### src/rtl/univ_shift_reg.sv
// Universal shift register: parallel load, parallel readout and a counted
// serial shift burst in either direction, with busy/done status.
module univ_shift_reg #(
    parameter int unsigned WIDTH = 8,
    localparam int unsigned CNT_W = $clog2(WIDTH + 1)
) (
    input  logic             clk,
    input  logic             rst,
    input  logic             clr,
    input  logic             load,
    input  logic [WIDTH-1:0] PI,
    input  logic             start,
    input  logic             dir,
    input  logic [CNT_W-1:0] shift_len,
    input  logic             sin,
    output logic [WIDTH-1:0] PO,
    output logic             sout,
    output logic             busy,
    output logic             done
);

    localparam logic [CNT_W-1:0] WidthCnt = CNT_W'(WIDTH);
    localparam logic [CNT_W-1:0] OneCnt   = CNT_W'(1);

    typedef enum logic [0:0] {StIdle, StShift} state_e;

    state_e           state_q, state_d;
    logic [WIDTH-1:0] po_q, po_d;
    logic [CNT_W-1:0] cnt_q, cnt_d;
    logic             dir_q, dir_d;
    logic             done_q, done_d;

    // Next-state: clr first, then the burst, then load/start while idle.
    always_comb begin
        state_d = state_q;
        po_d    = po_q;
        cnt_d   = cnt_q;
        dir_d   = dir_q;
        done_d  = 1'b0;
        if (clr) begin
            state_d = StIdle;
            po_d    = '0;
            cnt_d   = '0;
            dir_d   = 1'b0;
        end else begin
            unique case (state_q)
                StIdle: begin
                    if (load) begin
                        po_d = PI;
                    end else if (start) begin
                        if (shift_len == '0) begin
                            // Empty burst completes at once.
                            done_d = 1'b1;
                        end else begin
                            dir_d   = dir;
                            cnt_d   = (shift_len > WidthCnt) ? WidthCnt : shift_len;
                            state_d = StShift;
                        end
                    end
                end
                StShift: begin
                    po_d  = dir_q ? {po_q[WIDTH-2:0], sin} : {sin, po_q[WIDTH-1:1]};
                    cnt_d = cnt_q - OneCnt;
                    if (cnt_q == OneCnt) begin
                        state_d = StIdle;
                        done_d  = 1'b1;
                    end
                end
            endcase
        end
    end

    // State registers with asynchronous reset.
    always_ff @(posedge clk or posedge rst) begin
        if (rst) begin
            state_q <= StIdle;
            po_q    <= '0;
            cnt_q   <= '0;
            dir_q   <= 1'b0;
            done_q  <= 1'b0;
        end else begin
            state_q <= state_d;
            po_q    <= po_d;
            cnt_q   <= cnt_d;
            dir_q   <= dir_d;
            done_q  <= done_d;
        end
    end

    // Outputs; sout follows the live dir input while idle, the latched one while shifting.
    always_comb begin
        PO   = po_q;
        busy = (state_q == StShift);
        done = done_q;
        sout = (busy ? dir_q : dir) ? po_q[WIDTH-1] : po_q[0];
    end

endmodule

### config.mk
export PLATFORM = ihp-sg13g2
export DESIGN_NAME = univ_shift_reg
export DESIGN_NICKNAME = d
export VERILOG_FILES = /design/src/rtl/univ_shift_reg.sv
export SDC_FILE = /design/constraint.sdc
export NUM_CORES = 1
export LEC_CHECK = 0
export ABC_AREA = 1
export BUFFER_PORTS_ARGS = -buffer_cell sg13g2_buf_4
export CAP_MARGIN = 20
export CORE_AREA = 30 30 93 96
export DETAILED_ROUTE_END_ITERATION = 10
export DIE_AREA = 0 0 123 126
export HOLD_SLACK_MARGIN = 0.08
export PLACE_DENSITY = 0.77
export REMOVE_ABC_BUFFERS = 1
export SLEW_MARGIN = 20
export SYNTH_ARGS = -nofsm -noshare
export SYNTH_HDL_FRONTEND = slang
export SYNTH_SLANG_ARGS = --single-unit
### constraint.sdc
create_clock -name clk -period 1.4 [get_ports clk]
set_input_delay 0 -clock clk [delete_from_list [all_inputs] [get_ports clk]]
set_output_delay 0 -clock clk [all_outputs]
set_load 0.01 [all_outputs]
# Yosys cells after proc, flatten, opt, wreduce, memory -nomap -nowiden
# Index checks and enable logic that the tools add are counted.
dict set report word_totals {
  ramBits 0
  register_bits 15
  latchBits 0
  wordCells 49
  rom_bits 0
  in_bits 19
  mem_count 0
}
dict set report classes {
  muxes 29
  shifts 0
  reduce_logical 4
  addsub 1
  n_eq_ne 8
  magnitude_cmp 1
  n_bitwise 1
  div 0
  n_mul 0
}
# op count
set ops {}
lappend ops {{$mux 8} 3}
lappend ops {{$mux 4} 5}
lappend ops {{$mux 1} 17}
lappend ops {{$pmux 8 s2} 1}
lappend ops {{$ne 3x3->1 const B} 4}
lappend ops {{$pmux 4 s2} 1}
lappend ops {{$ne 2x2->1 const B} 3}
lappend ops {{$eq 4x1->1 const B} 1}
lappend ops {{$gt 4x4->1 const B} 1}
lappend ops {{$logic_not 4->1} 1}
lappend ops {{$pmux 1 s2} 2}
lappend ops {{$reduce_and 4->1} 1}
lappend ops {{$sub 4x1->4 const B} 1}
lappend ops {{$reduce_and 3->1} 1}
lappend ops {{$reduce_bool 2->1} 1}
lappend ops {{$not 1->1} 1}

# Depth between registers and ports, before layout
# Gate-level depths: netlist of run 1.
dict set report logic_depth {
  word_depth 7
  depth_mapped 7
  mapped_depth_nobuf 7
}

# Worst setup path before layout of run 1
# No wires, ideal clock.
dict set report synth_timing {
  path_type {reg-to-reg}
  startpoint {reg state_q (netlist: busy)}
  endpoint {reg po_q[1] (netlist: PO[1])}
  t_required_ns 1.272
  synth_period_minus_slack_ns 0.807
  stages_incl_launch_ff 8
  slack_ns 0.593
  n_path_buf 1
  arrival_time_ns 0.679
  path_cell_list {dfrbpq_1 > buf_16 > inv_4 > nor2_2 > inv_2 > a21oi_1 > o21ai_1 > a22oi_1}
}
dict set report synth_via {
  elab_chain_len 3
  word_cells_on_any_way 4
}
# element line_no
set synth_lines {}
lappend synth_lines {{from (decl)} 27} ;# state_e state_q, state_d;
lappend synth_lines {{from (signal assigned)} 76} ;# state_q <= StIdle;
lappend synth_lines {{from (signal assigned)} 82} ;# state_q <= state_d;
lappend synth_lines {{$not 1->1} n/a}
lappend synth_lines {{$pmux 8 s2} 46} ;# unique case (state_q)
lappend synth_lines {{$mux 8} 40} ;# if (clr) begin
lappend synth_lines {{to (signal assigned)} 83} ;# po_q <= po_d;
lappend synth_lines {{to (decl)} 28} ;# logic [WIDTH-1:0] po_q, po_d;
# Parallel ways exist; a longest one is shown, timed or not.
# A chain may end at the register's enable or synchronous reset.

# Worst setup path in the final report of run 1
dict set report layout_timing {
  startpoint {reg state_q (netlist: busy)}
  endpoint {reg po_q[7] (netlist: PO[7])}
}
# Same word-level chain as after synthesis.

==> results of run 1 <==
[power by group]
part           internal (uW)  total (uW)  switching [uW]
Clock                   72.6         168            95.2
Combinational            117         222             105
Sequential               631         658            26.6
[critical path, stage by stage, from the launching register on]
cell                  delay (ns)
sg13g2_dfrbpq_1             0.26
sg13g2_buf_1                0.19
sg13g2_nor2_2               0.08
sg13g2_buf_2                0.12
sg13g2_o21ai_1              0.05
sg13g2_a22oi_1              0.08
sg13g2_dlygate4sd3_1        0.41
[through the flow]
stage / instance area, um^2 / setup WS (ns) / hold slack (ns) / instances / util
2_1_floorplan: 1597 / 0.5725 / 0.05272 / 116 / -
3_3_place_gp: 2054 / 0.4908 / 0.1703 / 150 / 0.5122
3_5_place_dp: 2054 / 0.4508 / 0.1702 / 150 / 0.5122
4_1_cts: 2317 / 0.08425 / 0.08230 / 169 / 0.5778
5_1_grt: 2335 / 0.02020 / 0.09528 / 170 / 0.5824
6_report: 2335 / 0.09727 / 0.1088 / 170 / 0.5824
[path summary, 6_finish.rpt]
check / slack [ns] / endpoint / from / depth (start not counted)
setup / recovery: 0.1 / PO[7]$_DFFE_PP0P_ / busy$_DFF_PP0_ / 6
max in group asynchronous: 0.90 / PO[1]$_DFFE_PP0P_ / rst / 3
hold reg to reg: 0.33 / cnt_q[2]$_DFFE_PP0P_ / cnt_q[2]$_DFFE_PP0P_ / 2
setup reg to reg: 0.1 / PO[7]$_DFFE_PP0P_ / busy$_DFF_PP0_ / 6
min in group asynchronous: 0.19 / dir_q$_DFFE_PP0P_ / rst / 2
hold / removal: 0.11 / cnt_q[0]$_DFFE_PP0P_ / shift_len[3] / 4
[Yosys cell counts (all sizes together)]
cell type,n,area share
nand3,7,0.038
nor2b,1,0.0055
and2,1,0.0055
nand2,14,0.063
a21oi,10,0.055
a22oi,10,0.065
nand2b,2,0.011
inv,20,0.071
nor2,11,0.055
dfrbpq,15,0.44
nand4,2,0.013
xnor2,2,0.017
o21ai,18,0.098
buf,3,0.038
nor3,3,0.021
[cell families after synthesis]
| logic type | count (synthesis) | synth area share |
|---|---|---|
| and+or+nand+nor | 41 | 0.2121 |
| AOI/OAI and AO/OA | 38 | 0.2184 |
| buffers and inverters | 23 | 0.1093 |
| DFF | 15 | 0.4427 |
| xor gates and xnor gates | 2 | 0.01749 |
[timing repair]
| item | CTS | global route |
|---|---|---|
| setup endpoints to repair | 0 | 1 |
| endpoints found under the hold margin | 13 | 1 |
| hold buffers | 13 | 1 |
| resized for setup | 0 | 1 |
[flip-flops by register name (all words and copies together), names as in the netlist]
register,count
done,1
PO,8
busy,1
cnt_q,4
dir_q,1
[layer usage]
| layer | track usage | routed length, um | up-vias |
|---|---|---|---|
| Metal1 | - | - | 516 |
| Metal2 | 0.09621 | 2264 | 430 |
| Metal3 | 0.05921 | 1809 | 14 |
| Metal4 | 0 | 60 | 0 |
| Metal5 | 0 | 0 | - |
[cell type report]
| cell class | count | share of cell area |
|---|---|---|
| sequential | 15 | 0.3147 |
| clock buffer | 5 | 0.01943 |
| multi-input combinational | 81 | 0.3186 |
| inverter | 20 | 0.05051 |
| clock inverter | 1 | 0.002331 |
| timing repair buffer | 48 | 0.2945 |
==> metrics.txt, run 1 <==
# TYPE chip_impl_metric gauge
chip_impl_metric{name="num-nets-final",unit=""} 190
chip_impl_metric{name="drt_iter0_markers",unit=""} 71
chip_impl_metric{name="place_congestion",unit=""} 0.5408
chip_impl_metric{name="syn-cell-area",unit="um^2"} 1660
chip_impl_metric{name="fanout_violations",unit=""} 0
chip_impl_metric{name="tap-cell-count",unit=""} 0
chip_impl_info{name="startpoint_type_of_the_worst_setup_path",value="flip-flop"} 1
chip_impl_metric{name="maxSlewViolCount",unit=""} 0
chip_impl_metric{name="antenna_violations_before_repair",unit=""} 0
chip_impl_metric{name="post_drt_wl_per_cell",unit="um"} 24.32
chip_impl_metric{name="route.final.wire_length",unit="um"} 4134
chip_impl_metric{name="ctsLongestPathBuffers",unit=""} 2
chip_impl_info{name="rsz0062_at_grt",value="false"} 1
chip_impl_metric{name="grt_pass1_vias",unit=""} 989
chip_impl_metric{name="synth_warnings",unit=""} 1
chip_impl_metric{name="die-area",unit="um^2"} 15500
chip_impl_metric{name="drt-pass1-iter-count",unit=""} 4
chip_impl_info{name="outcome",value="completed"} 1
chip_impl_metric{name="die-width",unit="um"} 123
chip_impl_metric{name="initial_core_utilization",unit=""} 0.4140
chip_impl_metric{name="place_hpwl",unit="um"} 3291
chip_impl_metric{name="total_inserted_antenna_cells",unit=""} 0
chip_impl_metric{name="finalPower",unit="uW"} 1047
chip_impl_metric{name="wp_data_required",unit="ns"} 1.47
chip_impl_metric{name="cts_num_sinks",unit=""} 15
chip_impl_info{name="hold_class",value="primary input to flip-flop"} 1
chip_impl_metric{name="cts_max_level",unit=""} 2
chip_impl_metric{name="cp.arrival",unit="ns"} 1.38
chip_impl_metric{name="die_h",unit="um"} 126
chip_impl_metric{name="layout-area-overhead-vs-synth",unit="%"} 40.66
chip_impl_metric{name="grt_max_degree",unit=""} 9
chip_impl_metric{name="synth.distinct_cells",unit=""} 21
chip_impl_metric{name="final_layout_size_suffix_gt1_frac",unit=""} 0.2529
chip_impl_metric{name="clock.fmax",unit="MHz"} 767.6
chip_impl_metric{name="postCtsSetupRepairBufs",unit=""} 0
chip_impl_metric{name="core_region_area",unit="um^2"} 4010
chip_impl_metric{name="globalRoute.totalOverflow",unit=""} 0
chip_impl_info{name="cts_root_buf",value="sg13g2_buf_2"} 1
chip_impl_metric{name="synthesized_area_per_cell",unit="um^2"} 13.95
chip_impl_metric{name="syn_inst",unit=""} 119
chip_impl_metric{name="multi_input_comb_area",unit="um^2"} 743.9
chip_impl_metric{name="ff_latch_area",unit="um^2"} 734.8
chip_impl_metric{name="final.fill_count",unit=""} 232
chip_impl_metric{name="timing.final.hold_violations",unit=""} 0
chip_impl_metric{name="drtAntennaViolNets",unit=""} 0
chip_impl_metric{name="worstSkewPairLatency",unit="ns"} 0.18
chip_impl_metric{name="total_neg_setup_slack",unit="ns"} 0
chip_impl_metric{name="num_cts_buffers",unit=""} 5
chip_impl_info{name="critPathKind",value="flip-flop to flip-flop"} 1
chip_impl_info{name="commonest_non_fill_non_tap_cell_in_the_layout",value="sg13g2_buf_4"} 1
chip_impl_info{name="mostFrequentLayoutCells",value="29 x sg13g2_buf_4, 18 x sg13g2_inv_1, 18 x sg13g2_o21ai_1"} 1
chip_impl_metric{name="synth.yosys.seq_area_share",unit=""} 0.4427
chip_impl_metric{name="io_pins",unit=""} 30
chip_impl_metric{name="grt_first_pass_wirelength",unit="um"} 6480
chip_impl_metric{name="portBuffers",unit=""} 29
chip_impl_metric{name="max-slew-margin-rel",unit=""} 0.8885
chip_impl_metric{name="vias_per_cell",unit=""} 5.647
chip_impl_metric{name="worst_slew_pin_tran",unit="ns"} 0.2795
chip_impl_metric{name="setup_viol",unit=""} 0
chip_impl_metric{name="clock-skew-final",unit="ns"} 0.008424
chip_impl_info{name="crit_path_end_kind",value="flip-flop"} 1
chip_impl_metric{name="power.density_cell_area",unit="nW/um^2"} 448.4
chip_impl_info{name="tritoncts_clock_tree",value="built"} 1
chip_impl_metric{name="via_count",unit=""} 960
chip_impl_metric{name="critPathMaxFanout",unit=""} 8
chip_impl_metric{name="synth.ff_latch_count",unit=""} 15
chip_impl_metric{name="placement_rows",unit=""} 17
chip_impl_metric{name="timing.max_cap.violations",unit=""} 0
chip_impl_metric{name="finalWorstPathRequiredPeriod",unit="ns"} 1.303
chip_impl_metric{name="drc",unit=""} 0
chip_impl_metric{name="grt.total_usage",unit=""} 0.03769
chip_impl_metric{name="vdd_ir_drop_max",unit="uV"} 3248
chip_impl_metric{name="clk_transition_reported_paths",unit="ns"} 0.05
chip_impl_metric{name="finalCritPeriodShare",unit=""} 0.9305
chip_impl_metric{name="power.leakage",unit="uW"} 0.1200
No activity file was read; power rests on OpenSTA's default activity.
==> inputs of run 2 (changes only) <==
--- a/config.mk
+++ b/config.mk
@@ -5,14 +5,14 @@
 export SDC_FILE = /design/constraint.sdc
 export NUM_CORES = 1
 export LEC_CHECK = 0
-export ABC_AREA = 1
+export ABC_AREA = 0
 export BUFFER_PORTS_ARGS = -buffer_cell sg13g2_buf_4
 export CAP_MARGIN = 20
-export CORE_AREA = 30 30 93 96
+export CORE_MARGIN = 30
+export CORE_UTILIZATION = 45
 export DETAILED_ROUTE_END_ITERATION = 10
-export DIE_AREA = 0 0 123 126
 export HOLD_SLACK_MARGIN = 0.08
-export PLACE_DENSITY = 0.77
+export PLACE_DENSITY = 0.79
 export REMOVE_ABC_BUFFERS = 1
 export SLEW_MARGIN = 20
 export SYNTH_ARGS = -nofsm -noshare
==> run 2 against run 1 <==
Cell count down 9.4%. Sequential share of layout area rose by 0.52 points. Register-to-register slack improved by 0.12 ns. Global-route usage increased by 0.078 points. Synthesized cell count down 7.6%. Clock power about the same. Largest power group unchanged.
==> metrics.txt, run 2 <==
# TYPE chip_impl_metric gauge
chip_impl_metric{name="via_count",unit=""} 900
chip_impl_info{name="synth.most_common_cell",value="sg13g2_dfrbpq_1"} 1
chip_impl_metric{name="tap-cell-count",unit=""} 0
chip_impl_info{name="synthDominantAreaCellType",value="sg13g2_dfrbpq_1"} 1
chip_impl_metric{name="setup_viol",unit=""} 0
chip_impl_metric{name="finalCritPeriodShare",unit=""} 0.8477
chip_impl_metric{name="synth.distinct_cells",unit=""} 27
chip_impl_metric{name="power_switching",unit="uW"} 202.3
chip_impl_info{name="startpoint_type_of_the_worst_setup_path",value="flip-flop"} 1
chip_impl_metric{name="grt_max_degree",unit=""} 9
chip_impl_metric{name="synth.yosys.seq_area_share",unit=""} 0.4201
chip_impl_metric{name="maxSlewViolCount",unit=""} 0
chip_impl_metric{name="cts_num_sinks",unit=""} 15
chip_impl_metric{name="cts_max_level",unit=""} 2
chip_impl_info{name="critPathKind",value="flip-flop to flip-flop"} 1
chip_impl_info{name="mostFrequentLayoutCells",value="29 x sg13g2_buf_4, 15 x sg13g2_dfrbpq_1, 14 x sg13g2_nor2_1"} 1
chip_impl_metric{name="fanout_violations",unit=""} 0
chip_impl_metric{name="timing.max_cap.violations",unit=""} 0
chip_impl_metric{name="clock-skew-final",unit="ns"} 0.006297
chip_impl_metric{name="grt_first_pass_wirelength",unit="um"} 6062
chip_impl_metric{name="cts-resized-gates",unit=""} 0
chip_impl_metric{name="total_neg_setup_slack",unit="ns"} 0
chip_impl_metric{name="timing.final.hold_violations",unit=""} 0
chip_impl_metric{name="finalWorstPathRequiredPeriod",unit="ns"} 1.187
chip_impl_metric{name="total_inserted_antenna_cells",unit=""} 0
chip_impl_metric{name="initial_core_utilization",unit=""} 0.4671
chip_impl_info{name="rsz0062_at_grt",value="false"} 1
chip_impl_metric{name="max-slew-margin-rel",unit=""} 0.8912
chip_impl_metric{name="place_congestion",unit=""} 0.5355
chip_impl_metric{name="wp_data_required",unit="ns"} 1.47
chip_impl_metric{name="cp.arrival",unit="ns"} 1.26
chip_impl_metric{name="io_pins",unit=""} 30
chip_impl_metric{name="preCtsSetupSlack",unit="ns"} 0.4671
chip_impl_metric{name="synthesized_area_per_cell",unit="um^2"} 15.90
chip_impl_metric{name="die_h",unit="um"} 122.3
chip_impl_metric{name="layout-area-overhead-vs-synth",unit="%"} 31.33
chip_impl_metric{name="drc",unit=""} 0
chip_impl_metric{name="die-area",unit="um^2"} 14970
chip_impl_metric{name="portBuffers",unit=""} 29
chip_impl_info{name="dominant_synthesized_flop_cell",value="sg13g2_dfrbpq_1"} 1
chip_impl_metric{name="synth_warnings",unit=""} 1
chip_impl_metric{name="globalRoute.totalOverflow",unit=""} 0
chip_impl_info{name="most_numerous_cell_types_in_the_synthesized_netlist",value="15 x sg13g2_dfrbpq_1, 14 x sg13g2_nor2_1, 11 x sg13g2_o21ai_1"} 1
chip_impl_info{name="outcome",value="completed"} 1
chip_impl_metric{name="yosysTopAreaCellShare",unit=""} 0.4201
chip_impl_metric{name="drt_iter0_markers",unit=""} 52
chip_impl_metric{name="grt.total_usage",unit=""} 0.03847
chip_impl_metric{name="vdd_ir_drop_max",unit="uV"} 4227
chip_impl_metric{name="combinationalPowerShare",unit=""} 0.196
chip_impl_info{name="tritoncts_clock_tree",value="built"} 1
chip_impl_metric{name="final_layout_size_suffix_gt1_frac",unit=""} 0.2987
chip_impl_metric{name="syn-cell-area",unit="um^2"} 1749
chip_impl_metric{name="place_hpwl",unit="um"} 3152
chip_impl_metric{name="post_drt_wl_per_cell",unit="um"} 25.97
chip_impl_metric{name="critPathMaxFanout",unit=""} 8
chip_impl_metric{name="antenna_violations_before_repair",unit=""} 0
chip_impl_metric{name="power.leakage",unit="uW"} 0.1066
chip_impl_metric{name="clkPwrFrac",unit=""} 0.167
chip_impl_metric{name="power.density_cell_area",unit="nW/um^2"} 441.2
chip_impl_metric{name="postCtsHoldBufs",unit=""} 6
chip_impl_metric{name="hold_slack",unit="ns"} 0.09855
chip_impl_metric{name="vias_per_cell",unit=""} 5.844
chip_impl_metric{name="synth.ff_latch_count",unit=""} 15
chip_impl_info{name="crit_path_end_kind",value="flip-flop"} 1
chip_impl_metric{name="power_report.internal_total",unit="uW"} 810.9
chip_impl_metric{name="num-nets-final",unit=""} 174
chip_impl_metric{name="die-width",unit="um"} 122.3
chip_impl_metric{name="pwr-share-seq",unit=""} 0.637
chip_impl_metric{name="core_region_area",unit="um^2"} 3745
chip_impl_info{name="cts_root_buf",value="sg13g2_buf_2"} 1
chip_impl_metric{name="drtAntennaViolNets",unit=""} 0
chip_impl_metric{name="largest_reg_flops",unit=""} 8
chip_impl_metric{name="ctsLongestPathBuffers",unit=""} 2
chip_impl_metric{name="postCtsSetupRepairBufs",unit=""} 0
chip_impl_metric{name="num_cts_buffers",unit=""} 5
chip_impl_metric{name="syn_inst",unit=""} 110
chip_impl_metric{name="placement_rows",unit=""} 16
chip_impl_metric{name="swShare",unit=""} 0.1997
chip_impl_metric{name="drt-pass1-iter-count",unit=""} 4
chip_impl_metric{name="clock.fmax",unit="MHz"} 842.7
chip_impl_metric{name="grt_pass1_vias",unit=""} 917
chip_impl_info{name="synth.area.top_cells",value="sg13g2_dfrbpq_1 42%, sg13g2_mux2_2 9.1%, sg13g2_nor2_1 5.8%, sg13g2_o21ai_1 5.7%, sg13g2_nand2b_1 5.2%"} 1
chip_impl_metric{name="post-route-worst-setup-slack",unit="ns"} 0.2133
chip_impl_metric{name="worstSkewPairLatency",unit="ns"} 0.18
chip_impl_info{name="commonest_non_fill_non_tap_cell_in_the_layout",value="sg13g2_buf_4"} 1
chip_impl_metric{name="clk_transition_reported_paths",unit="ns"} 0.05
chip_impl_metric{name="worst_slew_pin_tran",unit="ns"} 0.2727
chip_impl_info{name="hold_class",value="primary input to flip-flop"} 1
chip_impl_metric{name="route.final.wire_length",unit="um"} 4000
[run 2: cell types whose count changed in the layout (fill, tap and decap cells not counted), moves of 4 or more]
cell	change
sg13g2_buf_1	+6
sg13g2_mux2_2	+8
sg13g2_a22oi_1	-9
sg13g2_nand2_1	-4
sg13g2_o21ai_1	-7
sg13g2_nand2b_1	+8
sg13g2_nor2_1	+6
sg13g2_inv_1	-15
sg13g2_a21oi_1	-4
sg13g2_dlygate4sd3_1	-8
[run 2: kinds of logic after synthesis]
| logic type | synth area share |
|---|---|
| AO/OA/AOI/OAI | 0.1110 |
| AND/OR/NAND/NOR | 0.2801 |
| buffers and inverters | 0.06017 |
| multiplexers | 0.1120 |
| XOR/XNOR | 0.01660 |
| flip-flops | 0.4201 |
[run 2: final timing paths]
path | slack (ns) | from | cells after the start | endpoint
max | 0.21 | busy$_DFF_PP0_ | 4 | cnt_q[2]$_DFFE_PP0P_
min | 0.1 | shift_len[2] | 4 | done$_DFF_PP0_
max reg2reg | 0.21 | busy$_DFF_PP0_ | 4 | cnt_q[2]$_DFFE_PP0P_
min reg2reg | 0.35 | cnt_q[3]$_DFFE_PP0P_ | 2 | cnt_q[3]$_DFFE_PP0P_
max in group asynchronous | 0.90 | rst | 3 | PO[0]$_DFFE_PP0P_
min in group asynchronous | 0.19 | rst | 2 | busy$_DFF_PP0_
[run 2: power groups by stage]
stage / combinational [uW] / clock [uW] / sequential, uW
CTS: 200 / 181 / 645
finish: 199 / 169 / 645
global route: 217 / 194 / 648
detailed placement: 187 / 0 / 653
floorplan: 86.6 / 0 / 656
global placement: 185 / 0 / 652
[run 2: cell type report]
class | count | area [um^2]
Clock inverter | 1 | 5.443
Sequential cell | 15 | 734.8
Fill cell | 198 | 1448
Multi-Input combinational cell | 86 | 909.0
Clock buffer | 5 | 45.36
Inverter | 2 | 10.89
Timing Repair Buffer | 45 | 591.5
[run 2: through the flow]
stage	total power, uW	area [um^2]	cells	util
final	1013	2297	154	0.6134
after CTS	1026	2297	154	0.6134
after floorplan	743.1	1655	103	-
after global routing	1059	2297	154	0.6134
after detailed placement	840.2	2148	142	0.5736
after global placement	836.2	2148	142	0.5736
[run 2: critical path: stages (launching register included)]
cell                  delay [ns]
sg13g2_dfrbpq_1             0.27
sg13g2_buf_1                0.20
sg13g2_a21oi_1              0.06
sg13g2_a221oi_1             0.14
sg13g2_dlygate4sd3_1        0.40
[run 2: routing by layer]
metal   routed length, um  share of wire  GRT usage  vias up
Metal3               1849           0.46    0.06553       15
Metal4                 57          0.014          0        0
Metal1                  -              -          -      480
Metal2               2092           0.52    0.09117      405
Metal5                  0              0          0        -
==> inputs of run 3 (changes only) <==
==> constraint.sdc (replaced) <==
create_clock -name clk -period 1.13 [get_ports clk]
set_input_delay 0 -clock clk [delete_from_list [all_inputs] [get_ports clk]]
set_output_delay 0 -clock clk [all_outputs]
set_load 0.01 [all_outputs]
==> run 3 against run 2 <==
Cell count grew 0.65%. Register-to-register slack gained 0.03 ns. Largest cell class unchanged. Die area is the same. Non-clock buffer count grew 1. Clock power grew 22%. Via count shrank 0.56%. Worst setup slack lost 0.059 ns. Critical endpoint is now sout. Count of clock-buffer cells in the layout is the same.
==> metrics.txt, run 3 (same netlist as run 2, synthesis figures left out) <==
# TYPE chip_impl_metric gauge
chip_impl_metric{name="drt_iter0_markers",unit=""} 49
chip_impl_metric{name="cp.arrival",unit="ns"} 0.98
chip_impl_metric{name="globalRoute.totalOverflow",unit=""} 0
chip_impl_info{name="commonest_non_fill_non_tap_cell_in_the_layout",value="sg13g2_buf_4"} 1
chip_impl_metric{name="ff2ff_path_depth",unit=""} 5
chip_impl_metric{name="preCtsSetupSlack",unit="ns"} 0.2551
chip_impl_metric{name="hold-path-cell-count",unit=""} 5
chip_impl_metric{name="grt_max_degree",unit=""} 9
chip_impl_metric{name="cts_max_level",unit=""} 2
chip_impl_info{name="rsz0062_at_grt",value="false"} 1
chip_impl_metric{name="initial_core_utilization",unit=""} 0.4671
chip_impl_metric{name="drt-pass1-iter-count",unit=""} 4
chip_impl_metric{name="cts-resized-gates",unit=""} 0
chip_impl_metric{name="grt_first_pass_wirelength",unit="um"} 6112
chip_impl_metric{name="portBuffers",unit=""} 29
chip_impl_metric{name="clk_transition_reported_paths",unit="ns"} 0.05
chip_impl_metric{name="wp_data_required",unit="ns"} 1.13
chip_impl_info{name="crit_path_end_kind",value="output pin"} 1
chip_impl_metric{name="ctsLongestPathBuffers",unit=""} 2
chip_impl_metric{name="timing.max_cap.violations",unit=""} 0
chip_impl_metric{name="total_inserted_antenna_cells",unit=""} 0
chip_impl_metric{name="via_count",unit=""} 895
chip_impl_metric{name="power.leakage",unit="uW"} 0.1049
chip_impl_metric{name="finalCritPeriodShare",unit=""} 0.8638
chip_impl_metric{name="total_neg_setup_slack",unit="ns"} 0
chip_impl_metric{name="die-width",unit="um"} 122.3
chip_impl_metric{name="worst_slew_pin_tran",unit="ns"} 0.2643
chip_impl_metric{name="placement_rows",unit=""} 16
chip_impl_info{name="startpoint_type_of_the_worst_setup_path",value="flip-flop"} 1
chip_impl_info{name="cts_root_buf",value="sg13g2_buf_2"} 1
chip_impl_info{name="holdCritStartpoint",value="sin"} 1
chip_impl_metric{name="largest_reg_flops",unit=""} 8
chip_impl_metric{name="post-route-worst-setup-slack",unit="ns"} 0.1540
chip_impl_metric{name="place_congestion",unit=""} 0.5356
chip_impl_info{name="startpoint_of_the_worst_slack_reg_to_reg_timing_path",value="busy$_DFF_PP0_"} 1
chip_impl_metric{name="vias_per_cell",unit=""} 5.774
chip_impl_info{name="hold_class",value="primary input to flip-flop"} 1
chip_impl_metric{name="place_hpwl",unit="um"} 3241
chip_impl_metric{name="drtAntennaViolNets",unit=""} 0
chip_impl_metric{name="post_drt_wl_per_cell",unit="um"} 25.77
chip_impl_metric{name="die_h",unit="um"} 122.3
chip_impl_metric{name="grt_pass1_vias",unit=""} 915
chip_impl_metric{name="final.fill_count",unit=""} 207
chip_impl_info{name="critPathKind",value="flip-flop to output pin"} 1
chip_impl_info{name="outcome",value="completed"} 1
chip_impl_metric{name="final_layout_size_suffix_gt1_frac",unit=""} 0.3097
chip_impl_metric{name="vdd_ir_drop_max",unit="uV"} 4278
chip_impl_metric{name="route.final.wire_length",unit="um"} 3994
chip_impl_metric{name="antenna_violations_before_repair",unit=""} 0
chip_impl_metric{name="num_cts_buffers",unit=""} 5
chip_impl_metric{name="grt.total_usage",unit=""} 0.03868
chip_impl_metric{name="setup_viol",unit=""} 0
chip_impl_metric{name="critPathMaxFanout",unit=""} 8
chip_impl_metric{name="fanout_violations",unit=""} 0
chip_impl_metric{name="io_pins",unit=""} 30
chip_impl_metric{name="clock-skew-final",unit="ns"} 0.003006
chip_impl_info{name="rr_endpoint",value="PO[3]$_DFFE_PP0P_"} 1
chip_impl_metric{name="core_region_area",unit="um^2"} 3745
chip_impl_metric{name="maxSlewViolCount",unit=""} 0
chip_impl_metric{name="cts_num_sinks",unit=""} 15
chip_impl_metric{name="finalWorstPathRequiredPeriod",unit="ns"} 0.9760
chip_impl_metric{name="num-nets-final",unit=""} 175
chip_impl_metric{name="die-area",unit="um^2"} 14970
chip_impl_info{name="tritoncts_clock_tree",value="built"} 1
chip_impl_metric{name="timing.final.hold_violations",unit=""} 0
chip_impl_metric{name="layout-area-overhead-vs-synth",unit="%"} 31.95
chip_impl_metric{name="clock.fmax",unit="MHz"} 1025
chip_impl_metric{name="drc",unit=""} 0
chip_impl_info{name="mostFrequentLayoutCells",value="29 x sg13g2_buf_4, 15 x sg13g2_dfrbpq_1, 14 x sg13g2_nor2_1"} 1
chip_impl_metric{name="max-slew-margin-rel",unit=""} 0.8946
chip_impl_metric{name="tap-cell-count",unit=""} 0
chip_impl_metric{name="r2r_slack",unit="ns"} 0.24
chip_impl_metric{name="worstSkewPairLatency",unit="ns"} 0.19
chip_impl_metric{name="power.density_cell_area",unit="nW/um^2"} 543.3
chip_impl_info{name="worstHoldEndpoint",value="PO[0]$_DFFE_PP0P_"} 1
-- run 3: critical path: stages (launching register included) --
cell,delay [ns]
sg13g2_dfrbpq_1,0.23
sg13g2_buf_2,0.14
sg13g2_mux2_1,0.18
sg13g2_mux2_1,0.14
sg13g2_buf_4,0.09
-- run 3: per-layer routing --
metal / GRT usage / wire, um / vias up
Metal4: 0 / 40 / 0
Metal3: 0.06184 / 1817 / 10
Metal1: - / - / 486
Metal2: 0.09697 / 2136 / 399
Metal5: 0 / 0 / -
-- run 3: what timing repair did --
item / CTS / global route
hold buffers: 6 / 0
setup endpoints to repair: 0 / 0
endpoints found under the hold margin: 5 / 0
setup buffers: 0 / 0
-- run 3: cell type report --
type	instances	area, um^2	share of cell area
multi-input cells	86	909.0	0.3939
flip-flops and latches	15	734.8	0.3184
repair buffers	46	602.4	0.2610
clock buffers	5	45.36	0.01965
inverters	2	10.89	0.004717
clock inverters	1	5.443	0.002358
-- run 3: report_power, final --
| group | total, uW | internal [uW] | switching [uW] |
|---|---|---|---|
| logic | 248 | 146 | 102 |
| clock network | 206 | 89.8 | 116 |
| registers | 799 | 769 | 29.9 |
-- run 3: worst max-delay path by stage --
stage              startpoint                end  slack, ns  cells past startpoint
3_5_place_dp   busy$_DFF_PP0_  PO[3]$_DFFE_PP0P_       0.26                      5
4_1_cts        busy$_DFF_PP0_               sout       0.15                      4
6_report       busy$_DFF_PP0_               sout       0.15                      4
5_1_grt        busy$_DFF_PP0_               sout       0.08                      4
3_3_place_gp   busy$_DFF_PP0_  PO[6]$_DFFE_PP0P_       0.32                      5
2_1_floorplan  busy$_DFF_PP0_     done$_DFF_PP0_       0.17                      4
-- run 3: stage by stage --
stage	instances	area (um^2)	hold slack, ns	util	power [uW]
6_report	155	2308	0.1060	0.6163	1254
4_1_cts	155	2308	0.1011	0.6163	1262
3_5_place_dp	143	2159	0.1327	0.5766	1045
5_1_grt	155	2308	0.1125	0.6163	1306
3_3_place_gp	143	2159	0.1365	0.5766	1038
2_1_floorplan	103	1655	0.05272	-	920.6
